File: src/rtl/sdr_pkg.sv
// Shared receiver definitions: PWM scale helpers, signed saturation and the audio FSM encoding.
package sdr_pkg;

    typedef enum logic {
        StRamp = 1'b0,
        StRun  = 1'b1
    } pwm_state_e;

    function automatic int unsigned pwm_max(input int unsigned bits);
        return (32'd1 << bits) - 32'd1;
    endfunction

    function automatic int unsigned pwm_mid(input int unsigned bits);
        return 32'd1 << (bits - 32'd1);
    endfunction

    // Clamp a signed value into the two's-complement range of 'width' bits.
    function automatic logic signed [31:0] sat_signed(input logic signed [31:0] value,
                                                      input int unsigned        width);
        logic signed [31:0] hi;
        logic signed [31:0] lo;
        hi = (32'sd1 <<< (width - 32'd1)) - 32'sd1;
        lo = -(32'sd1 <<< (width - 32'd1));
        if (value > hi) begin
            return hi;
        end else if (value < lo) begin
            return lo;
        end
        return value;
    endfunction

endpackage

File: src/rtl/audio_gain_sat.sv
// Shift-based volume gain with saturation to a signed PWM_BITS-wide sample.
module audio_gain_sat
    import sdr_pkg::*;
#(
    parameter int unsigned PWM_BITS = 8
) (
    input  logic signed [8:0]          ac,
    input  logic        [2:0]          volume,
    output logic signed [PWM_BITS-1:0] sat
);

    logic signed [15:0] ac_ext;
    logic signed [15:0] shifted;
    logic signed [31:0] clamped;

    // Shift at full 16-bit width so no gain setting can wrap before the clamp.
    always_comb begin
        ac_ext  = {{7{ac[8]}}, ac};
        shifted = ac_ext <<< volume;
        clamped = sat_signed({{16{shifted[15]}}, shifted}, PWM_BITS);
    end

    assign sat = PWM_BITS'(clamped);

endmodule

File: src/rtl/audio_pwm_out.sv
// Audio output stage: per-period envelope sampling, DC removal, volume gain and PWM drive
// with a soft-start ramp and mute.
module audio_pwm_out
    import sdr_pkg::*;
#(
    parameter int unsigned PWM_BITS  = 8,
    parameter int unsigned DC_SHIFT  = 8,
    parameter int unsigned RAMP_STEP = 16
) (
    input  logic              clk,
    input  logic              RSTb,
    input  logic signed [7:0] env_in,
    input  logic        [2:0] volume,
    input  logic              mute,
    output logic              pwm_out,
    output logic              sample_strobe
);

    localparam int unsigned AccW = 8 + DC_SHIFT + 1;
    localparam logic [PWM_BITS-1:0] CntMax  = PWM_BITS'(pwm_max(PWM_BITS));
    localparam logic [PWM_BITS-1:0] CntCap  = PWM_BITS'(pwm_max(PWM_BITS) - 32'd3);
    localparam logic [PWM_BITS-1:0] CntAc   = PWM_BITS'(pwm_max(PWM_BITS) - 32'd2);
    localparam logic [PWM_BITS-1:0] CntSat  = PWM_BITS'(pwm_max(PWM_BITS) - 32'd1);
    localparam logic [PWM_BITS-1:0] MidVal  = PWM_BITS'(pwm_mid(PWM_BITS));
    localparam logic [PWM_BITS-1:0] StepVal = PWM_BITS'(RAMP_STEP);

    logic        [PWM_BITS-1:0] cnt_q;
    logic        [PWM_BITS-1:0] duty_q;
    logic        [PWM_BITS-1:0] duty_next;
    logic        [PWM_BITS-1:0] ramp_q;
    logic        [PWM_BITS-1:0] ramp_d;
    pwm_state_e                 state_q;
    pwm_state_e                 state_d;
    logic signed [7:0]          s0_q;
    logic signed [8:0]          ac_q;
    logic signed [8:0]          ac_d;
    logic signed [PWM_BITS-1:0] sat_q;
    logic signed [PWM_BITS-1:0] sat_c;
    logic signed [AccW-1:0]     dc_acc_q;
    logic signed [AccW-1:0]     dc_acc_d;
    logic signed [AccW-1:0]     dc_int;
    logic signed [AccW-1:0]     s0_ext;
    logic                       pwm_q;
    logic                       strobe_q;
    logic                       wrap;

    audio_gain_sat #(
        .PWM_BITS (PWM_BITS)
    ) u_gain_sat (
        .ac     (ac_q),
        .volume (volume),
        .sat    (sat_c)
    );

    // DC tracker: ac uses the average from before this period's update.
    always_comb begin
        dc_int   = dc_acc_q >>> DC_SHIFT;
        s0_ext   = {{(AccW - 8){s0_q[7]}}, s0_q};
        dc_acc_d = dc_acc_q + s0_ext - dc_int;
        ac_d     = {s0_q[7], s0_q} - dc_int[8:0];
    end

    always_comb begin
        wrap      = (cnt_q == CntMax);
        duty_next = '0;
        state_d   = state_q;
        ramp_d    = ramp_q;
        unique case (state_q)
            StRamp:  duty_next = ramp_q;
            StRun:   duty_next = mute ? MidVal : {~sat_q[PWM_BITS-1], sat_q[PWM_BITS-2:0]};
            default: duty_next = '0;
        endcase
        if (wrap && state_q == StRamp) begin
            if (ramp_q == MidVal) begin
                state_d = StRun;
            end else begin
                ramp_d = ramp_q + StepVal;
            end
        end
    end

    always_ff @(posedge clk) begin
        if (!RSTb) begin
            state_q <= StRamp;
            ramp_q  <= '0;
        end else begin
            state_q <= state_d;
            ramp_q  <= ramp_d;
        end
    end

    always_ff @(posedge clk) begin
        if (!RSTb) begin
            cnt_q    <= '0;
            duty_q   <= '0;
            s0_q     <= '0;
            ac_q     <= '0;
            sat_q    <= '0;
            dc_acc_q <= '0;
            pwm_q    <= 1'b0;
            strobe_q <= 1'b0;
        end else begin
            cnt_q    <= cnt_q + PWM_BITS'(1);
            pwm_q    <= (cnt_q < duty_q);
            strobe_q <= wrap;
            if (cnt_q == CntCap) begin
                s0_q <= env_in;
            end
            if (cnt_q == CntAc) begin
                ac_q     <= ac_d;
                dc_acc_q <= dc_acc_d;
            end
            if (cnt_q == CntSat) begin
                sat_q <= sat_c;
            end
            if (wrap) begin
                duty_q <= duty_next;
            end
        end
    end

    assign pwm_out       = pwm_q;
    assign sample_strobe = strobe_q;

endmodule

File: config.mk
export PLATFORM = asap7
export DESIGN_NAME = audio_pwm_out
export DESIGN_NICKNAME = d
export VERILOG_FILES = /design/src/rtl/sdr_pkg.sv /design/src/rtl/audio_gain_sat.sv /design/src/rtl/audio_pwm_out.sv
export SDC_FILE = /design/constraint.sdc
export NUM_CORES = 1
export LEC_CHECK = 0
export ABC_AREA = 1
export BUFFER_PORTS_ARGS = -buffer_cell BUFx2_ASAP7_75t_R
export CAP_MARGIN = 30
export CORE_MARGIN = 2
export CORE_UTILIZATION = 45
export CORNER = BC
export DETAILED_ROUTE_END_ITERATION = 8
export PLACE_DENSITY = 0.62
export RECOVER_POWER = 25
export SKIP_CTS_REPAIR_TIMING = 1
export SYNTH_ARGS = -nofsm -noshare
export SYNTH_HDL_FRONTEND = slang
export SYNTH_SLANG_ARGS = --single-unit
File: constraint.sdc
# times in ps, capacitances in fF
create_clock -name clk -period 804 [get_ports clk]
set_input_delay 40.2 -clock clk [delete_from_list [all_inputs] [get_ports clk]]
set_output_delay 40.2 -clock clk [all_outputs]
set_load 1 [all_outputs]
=== Yosys cells after proc, flatten, opt, wreduce, memory -nomap -nowiden ===
Cells that the tools add are included.
W data, S select, Z words.

* Flip-flop bits (word level): 69
* Bits of input ports: 14
* Output and inout port bits: 2
* Logic and storage cells: 37

* Add/subtract/negate cells: 5
* Order comparisons: 3
* Equal/unequal tests: 5
* Shift-type cells: 1
* Multiplexer cells: 7
* Bitwise logic cells: 3
* Reductions and logical operators: 3

{| class="wikitable"
|+ Operator list
! kind !! count
|-
| $eq A8 B8 Y1 const B || 5
|-
| $mux W8 || 4
|-
| $add A17 B8 Y17 || 1
|-
| $sub A17 B9 Y17 || 1
|-
| $gt A16 B8 Y1 const B || 1
|-
| $lt A16 B8 Y1 const B || 1
|-
| $pmux W8 S2 || 1
|-
| $sshl A9 B3 Y16 || 1
|-
| $sub A9 B9 Y9 || 1
|-
| $add A8 B1 Y8 const B || 1
|-
| $add A8 B5 Y8 const B || 1
|-
| $lt A8 B8 Y1 || 1
|-
| $reduce_and A2 Y1 || 2
|-
| $not A1 Y1 || 3
|-
| $mux W1 || 2
|-
| $logic_and A1 B1 Y1 || 1
|}

=== Logic depth before layout (Yosys ltp) ===
Gate-level depths: netlist (run 1).

* Depth in word-level cells: 5
* Mapped depth: 12
* Gate-level depth less buffers: 12

=== Cells and area by module ===
From an unflattened synthesis (run 1), not the netlist that was laid out.

* Cells, all modules: 655
* Area total of the unflattened synthesis: 77.595 sq um

{| class="wikitable"
|+ Modules (own cells, without submodules)
! module !! instances !! cells each !! area an instance (sq um) !! sequential area each (sq um)
|-
| audio_pwm_out || 1 || 548 || 65.843 || 18.954
|-
| audio_gain_sat || 1 || 107 || 11.751 || 0.000
|}

=== Worst setup path before layout (run 1) ===
No wires, ideal clock.

* Path kind: reg-to-reg
* Start: register s0_q[7]
* End: register dc_acc_q[14]
* Library setup time: 15.1 ps
* Data arrival time: 309.3 ps
* Data required time: 788.9 ps
* Slack: 479.6 ps
* Stages on the path, launching flop included: 12
* Buffers on the path: 0
* Period minus slack after synthesis: 324.4 ps
* Cells stage by stage: DFFHQNx1 -> INVx1 -> FAx1 -> XOR2x2 -> NOR2x1 -> INVx1 -> NOR2x1 -> NAND2x1 -> AOI21x1 -> NOR2x1 -> XOR2x2 -> AOI21x1

* Cells in the longest elaborated chain, start to end: 2

{| class="wikitable"
|+ RTL lines
! element !! line !! source
|-
| from (decl) || audio_pwm_out.sv:34 || <nowiki>logic signed [7:0] s0_q;</nowiki>
|-
| from (signal assigned) || audio_pwm_out.sv:107 || <nowiki>s0_q <= env_in;</nowiki>
|-
| $add A17 B8 Y17 || audio_pwm_out.sv:59 || <nowiki>dc_acc_d = dc_acc_q + s0_ext - dc_int;</nowiki>
|-
| $sub A17 B9 Y17 || audio_pwm_out.sv:59 ||
|-
| to (signal assigned) || audio_pwm_out.sv:99 || <nowiki>dc_acc_q <= '0;</nowiki>
|-
| to (signal assigned) || audio_pwm_out.sv:111 || <nowiki>dc_acc_q <= dc_acc_d;</nowiki>
|-
| to (decl) || audio_pwm_out.sv:39 || <nowiki>logic signed [AccW-1:0] dc_acc_q;</nowiki>
|}

No other way between the ends.
A chain may end at the register's enable or synchronous reset.

=== Final worst setup path (run 1) ===
Ends and elaborated chain as after synthesis.

==> qor.yml, run 1 <==
run_status: "complete, no violations"
p_sw_frac: 0.287
syn2layout_area_growth_pct: 5.90
p_int_mw: 0.177
crit_arrival_ps: 381
synth_cell_types: 33
cts-root-buf: "BUFx4"
cpLargestDelayFamily: "flip-flops"
worstReg2RegEnd: "dc_acc_q[14]$_SDFFE_PN0P_"
drc_errors: 0
min_period_ps: 343
seqCellArea_um2: 19.0
m2_length_um: 545
hp-start: "env_in[0]"
seqPwrFrac: 0.494
worst-path-buf-inv: 2
peakVddDrop_uv: 1180
n_antenna_cell: 0
synth_nets: 660
syn_inst: 629
place_ws_ps: 456
start_kind: "register"
finalCritPeriodShare: 0.427
dieArea_um2: 283
endpoint: "dc_acc_q[14]$_SDFFE_PN0P_"
finalHoldViolations: 0
skew_ps: 3.89
grt.total_usage: 0.0602
synth_seq_cells: 65
crit_chain: "INVx1 > FAx1 > XOR2x2 > NOR2x1 > INVx1 > NOR2x1 > NAND2x1 > AOI21x1 > NOR2x1 > XOR2x2 > AOI21x1"
drtAntennaViolNets: 0
wl_mm: 1.34
rows: 46
path_depth: 11
final_core_util: 0.494
dp_hpwl_mm: 1.06
insertion_delay_ps: 49
htreeDepth: 3
p_per_area_nw_per_um2: 3160
crit_required_ps: 842
die_x_um: 16.8
reg2reg_depth: 11
setup_viol: 0
synth.cell_area_um2: 73.9
tightest_slew_ps: 120
gp_congestion: 0.560
synth_area_per_cell_um2: 0.117
crit_slowest_cell: "DFFHQNx1"
timing.rr.start: "s0_q[7]$_SDFFE_PN0P_"
synth.area.top_cells: "DFFHQNx1 (26%), AOI21x1 (10%), NAND2x1 (9.5%)"
clk_path_buf_depth: 2
grt_first_pass_wirelength_mm: 2.25
wl_m4_um: 68
yosysTopAreaCell: "DFFHQNx1"
io_buffers: 15
m3_length_um: 692
min_path_type: "in2reg"
seq_area_frac_synth: 0.257
clock_sinks: 65
multiInputGateArea_um2: 48.4
timing.final.ws_setup_ps: 461
grt_max_degree: 33
clkPwrFrac: 0.434
drive_above_1_share: 0.201
stdcell_count: 733
drtIter0Drc: 76
p_sw_mw: 0.0710
dp_cells: 717
synth_warnings: 1
core-area_um2: 158
path_class: "reg2reg"
clk_pin_slew_worst_paths_ps: 19
setup_tns_ps: 0
first_pass_iters: 4
critPathMaxStageDelay_ps: 83
stdcell_area_um2: 78.3
grt_remaining_overflow: 0
fmax_ghz: 2.91
synth_top_cell_area_share: 0.257
fp.dieH_um: 16.8
start_util: 0.467
wire_per_inst_um: 1.82
rrSetupSlack_ps: 461
crit_fanout: 10
cpMostUsedCell: "NOR2x1"
grt_pass1_vias: 4734
drv_slew: 0
numCtsBuffers: 9
num_vias: 4916
viasPerCell: 6.71
crit_start: "s0_q[7]$_SDFFE_PN0P_"
final_nets: 667
rsz0062_at_grt: "no"
fillers: 823
leakagePower_nw: 53.6
cts_tree: "done"
slew_headroom: 0.626
maxCapViolations: 0
worst_setup_path_end_kind: "register"
io_pins: 16
power_frac_comb: 0.073
placed_area_um2: 75.7
placed cells by master (no fill, tap or decap), types with 18 or more instances in the layout:
master    Yosys  final
INVx1        92     92
NOR2x1       71     71
OA21x2       24     24
NAND2x1      80     80
OAI21x1      34     34
AO21x1       41     41
AOI21x1      66     66
DFFHQNx1     65     65
AND3x1       18     18
AND2x2       19     19
XOR2x2       19     19
layout make-up:
class	instances	share of cell area
repair buffers	18	0.0179
clock buffers	10	0.0173
flip-flops and latches	65	0.242
inverters	94	0.0535
well taps	92	0.0343
clock inverters	6	0.0162
multi-input cells	448	0.619
synth_stat cells, drive strengths merged:
cell,number
XOR2,19
AOI22,3
AO21,41
XNOR2,12
OR4,7
AO22,4
AND2,19
OA22,1
NOR3,4
NAND2,81
NOR2,71
DFFHQN,65
OR2,4
FA,17
OA211,11
OAI21,34
MAJ,2
INV,94
OA21,24
AOI21,66
NAND3,4
AO32,4
AND4,2
AND3,18
BUF,22
worst reg2reg max path, delay by kind of cell, from the launching register on:
kind                     cells  stage delay, ps
AO/OA/AOI/OAI                2              17
buffers and inverters        2              50
flip-flops                   1              83
adder cells (fa/ha/maj)      1              72
XOR/XNOR                     2              62
AND/OR/NAND/NOR              4              49
registers in the layout, indices dropped and copies added, names as in the netlist:
register and cells:
ramp_q 4, ac_q 9, pwm_out 1, sat_q 8, s0_q 8, dc_acc_q 17, state_q 1, cnt_q 8
sample_strobe 1, duty_q 8
metrics by stage:
| stage | hold slack (ps) | power (mW) |
|---|---|---|
| after CTS | 14.5 | 0.249 |
| after global placement | 45.2 | 0.145 |
| final | 16.4 | 0.248 |
| after floorplan | 43.5 | 0.145 |
| after detailed placement | 46.1 | 0.145 |
| after global routing | 13.2 | 0.254 |
per-layer routing:
layer  part of all wire  track usage
M3                 0.52        0.126
M7                    0            0
M2                 0.41        0.131
M6                    0            0
M5                0.021       0.0160
M4                0.051       0.0160
worst min path at each step:
stage	endpoint	slack [ps]	cells after the start
5_1_grt	s0_q[0]$_SDFFE_PN0P_	13	3
4_1_cts	s0_q[0]$_SDFFE_PN0P_	15	3
3_5_place_dp	dc_acc_q[1]$_SDFFE_PN0P_	46	2
6_report	s0_q[0]$_SDFFE_PN0P_	16	3
3_3_place_gp	dc_acc_q[1]$_SDFFE_PN0P_	45	2
2_1_floorplan	ramp_q[6]$_SDFFE_PN0P_	43	1
power by group through the flow:
stage	combinational, mW	sequential (mW)	clock, mW
final	0.0180	0.122	0.107
after global placement	0.0177	0.127	0
after CTS	0.0182	0.122	0.109
after global routing	0.0190	0.122	0.113
after floorplan	0.0177	0.127	0
after detailed placement	0.0182	0.127	0
logic make-up after synthesis:
logic type | after synthesis | synth area share
AND/OR/NAND/NOR | 210 | 0.259
AO/OA/AOI/OAI | 188 | 0.278
buffers and inverters | 116 | 0.0884
flip-flops | 65 | 0.257
XOR/XNOR | 31 | 0.0673
adder cells (fa/ha/maj) | 19 | 0.0505
No activity file was read; power rests on OpenSTA's default activity.
==> run 2: changes to the inputs <==
- clock period: 804 -> 320 ps (I/O delays scaled with it)
==> run 2 against run 1 <==
Net effect: maximum frequency is 16% higher; sequential share of layout area is 0.21 points lower; count of clock-buffer cells in the layout stayed put; worst setup slack worse by 440 ps.
==> qor.yml, run 2 (synthesized netlist as in run 1, its figures left out) <==
rrSetupSlack_ps: 24  # -437 ps
crit_slowest_cell: "FAx1"
numCtsBuffers: 9  # unchanged
dieArea_um2: 283  # unchanged
power_frac_comb: 0.073  # about the same
p_total_mw: 0.623  # +150%
p_per_area_nw_per_um2: 7880  # +150%
final_nets: 676  # +1.3%
final_common_cell: "INVx1"
rows: 46  # unchanged
worst-path-buf-inv: 2  # unchanged
crit_required_ps: 367  # -475 ps
num_vias: 5069  # +3.1%
finalCritPeriodShare: 0.924  # +0.498
place_ws_ps: 20.9  # -436 ps
clkPwrFrac: 0.433  # about the same
timing.rr.start: "dc_acc_q[16]$_SDFFE_PN0P_"
gp_congestion: 0.580  # +3.6%
drc_errors: 0  # unchanged
wire_per_inst_um: 1.80  # -1.4%
grt_max_degree: 32  # -3.0%
start_kind: "register"
dp_hpwl_mm: 1.06  # about the same
clock_sinks: 65  # unchanged
seqPwrFrac: 0.493  # about the same
crit_fanout: 7  # -3
slew_headroom: 0.701  # +0.0744
path_depth: 10  # -1
core-area_um2: 158  # unchanged
cpLargestDelayFamily: "simple AND/OR/NAND/NOR gates"
path_class: "reg2reg"
p_sw_mw: 0.178  # +150%
crit_chain: "INVx1 > FAx1 > XOR2x2 > INVx1 > NOR2x1 > AND2x2 > AND3x1 > NOR2x1 > AOI21x1 > AOI21x1"
rsz0062_at_grt: "no"
min_path_type: "in2reg"
cts-root-buf: "BUFx4"
min_period_ps: 296  # -47.2 ps
tightest_slew_ps: 95.8  # -23.8 ps
htreeDepth: 3  # unchanged
start_util: 0.467  # unchanged
die_x_um: 16.8  # unchanged
skew_ps: 4.65  # +0.761 ps
drtAntennaViolNets: 0  # unchanged
setup_tns_ps: 0  # unchanged
reg_top3: "dc_acc_q (17), ac_q (9)"
n_antenna_cell: 0  # unchanged
run_status: "complete, no violations"
endpoint: "dc_acc_q[13]$_SDFFE_PN0P_"
largest-register: "dc_acc_q"
final_cell_mix: "INVx1 (92), NAND2x1 (80), NOR2x1 (71), AOI21x1 (66), DFFHQNx1 (64)"
p_sw_frac: 0.286  # -0.000408
grt.total_usage: 0.0588  # -0.00139
clk_pin_slew_worst_paths_ps: 20  # about the same
syn2layout_area_growth_pct: 6.91
grt_first_pass_wirelength_mm: 2.18  # -3.0%
reg2reg_depth: 10  # -1
hp-start: "env_in[7]"
clk_path_buf_depth: 2  # unchanged
cts_tree: "done"
viasPerCell: 6.83  # +1.9%
leakagePower_nw: 54.7  # +2.0%
grt_remaining_overflow: 0  # unchanged
maxCapViolations: 0  # unchanged
crit_start: "dc_acc_q[16]$_SDFFE_PN0P_"
wl_mm: 1.33  # -0.22%
worst_setup_path_end_kind: "register"
largest_reg_flops: 17  # unchanged
io_pins: 16  # unchanged
fp.dieH_um: 16.8  # unchanged
drtIter0Drc: 106  # +39%
peakVddDrop_uv: 3630  # +210%
timing.final.ws_setup_ps: 24.2  # -437 ps
first_pass_iters: 3  # -1
worst_hold_slack_ps: 4.01  # -12.4 ps
io_buffers: 15  # unchanged
crit_arrival_ps: 342  # -39 ps
insertion_delay_ps: 50  # about the same
grt_pass1_vias: 4699  # -0.74%
p_int_mw: 0.444  # +150%
fmax_ghz: 3.38  # +16%
drv_slew: 0  # unchanged
finalHoldViolations: 0  # unchanged
worstReg2RegEnd: "dc_acc_q[13]$_SDFFE_PN0P_"
setup_viol: 0  # unchanged
critPathMaxStageDelay_ps: 68  # -15 ps
drive_above_1_share: 0.214  # +0.0126
## run 2: cell types whose count changed in the layout (fill, tap and decap cells not counted), sizes merged
cell  before  now
BUF       28   37
## run 2: worst min-delay path, delay by kind of cell
kind | cells | cell delay (ps)
buffers and inverters | 1 | 10
AND/OR/NAND/NOR | 1 | 10
AO/OA/AOI/OAI | 1 | 16
## run 2: stage by stage
step,utilization,area (µm²),instances
2_1_floorplan,-,73.9,629
6_report,0.499,79.0,742
3_5_place_dp,0.481,76.2,724
3_3_place_gp,0.481,76.2,724
5_1_grt,0.499,79.0,742
4_1_cts,0.498,78.8,740
## run 2: power groups by stage
stage | logic [mW] | registers (mW) | clock network (mW)
2_1_floorplan | 0.0444 | 0.319 | 0
3_3_place_gp | 0.0447 | 0.319 | 0
3_5_place_dp | 0.0451 | 0.320 | 0
4_1_cts | 0.0451 | 0.307 | 0.274
5_1_grt | 0.0478 | 0.307 | 0.286
6_report | 0.0456 | 0.307 | 0.270
## run 2: metal layers
metal | share of wire | wire length (µm) | global-route usage | vias to the layer above
M1 | - | - | - | 2035
M2 | 0.40 | 538 | 0.131 | 2831
M3 | 0.51 | 680 | 0.122 | 174
M4 | 0.061 | 81 | 0.0162 | 29
M5 | 0.024 | 32 | 0.0136 | 0
M6 | 0 | 0 | 0 | 0
M7 | 0 | 0 | 0 | -
## run 2: final cells by class
| class | instances | area, µm² |
|---|---|---|
| timing repair buffer | 27 | 2.11 |
| tap | 92 | 2.68 |
| multi-input combinational | 448 | 48.4 |
| sequential | 65 | 19.0 |
| clock inverter | 6 | 1.28 |
| clock buffer | 10 | 1.36 |
| fill | 837 | 79.3 |
| inverter | 94 | 4.18 |
## run 2: worst min-delay path by stage
stage                                          end  slack (ps)  cells after the start
final                         s0_q[7]$_SDFFE_PN0P_           4                      3
after global routing          s0_q[7]$_SDFFE_PN0P_         0.4                      3
after CTS                     s0_q[0]$_SDFFE_PN0P_         -10                      3
after detailed placement  dc_acc_q[1]$_SDFFE_PN0P_          45                      2
after global placement        s0_q[0]$_SDFFE_PN0P_          45                      3
after floorplan           sample_strobe$_SDFF_PN0_          32                      2
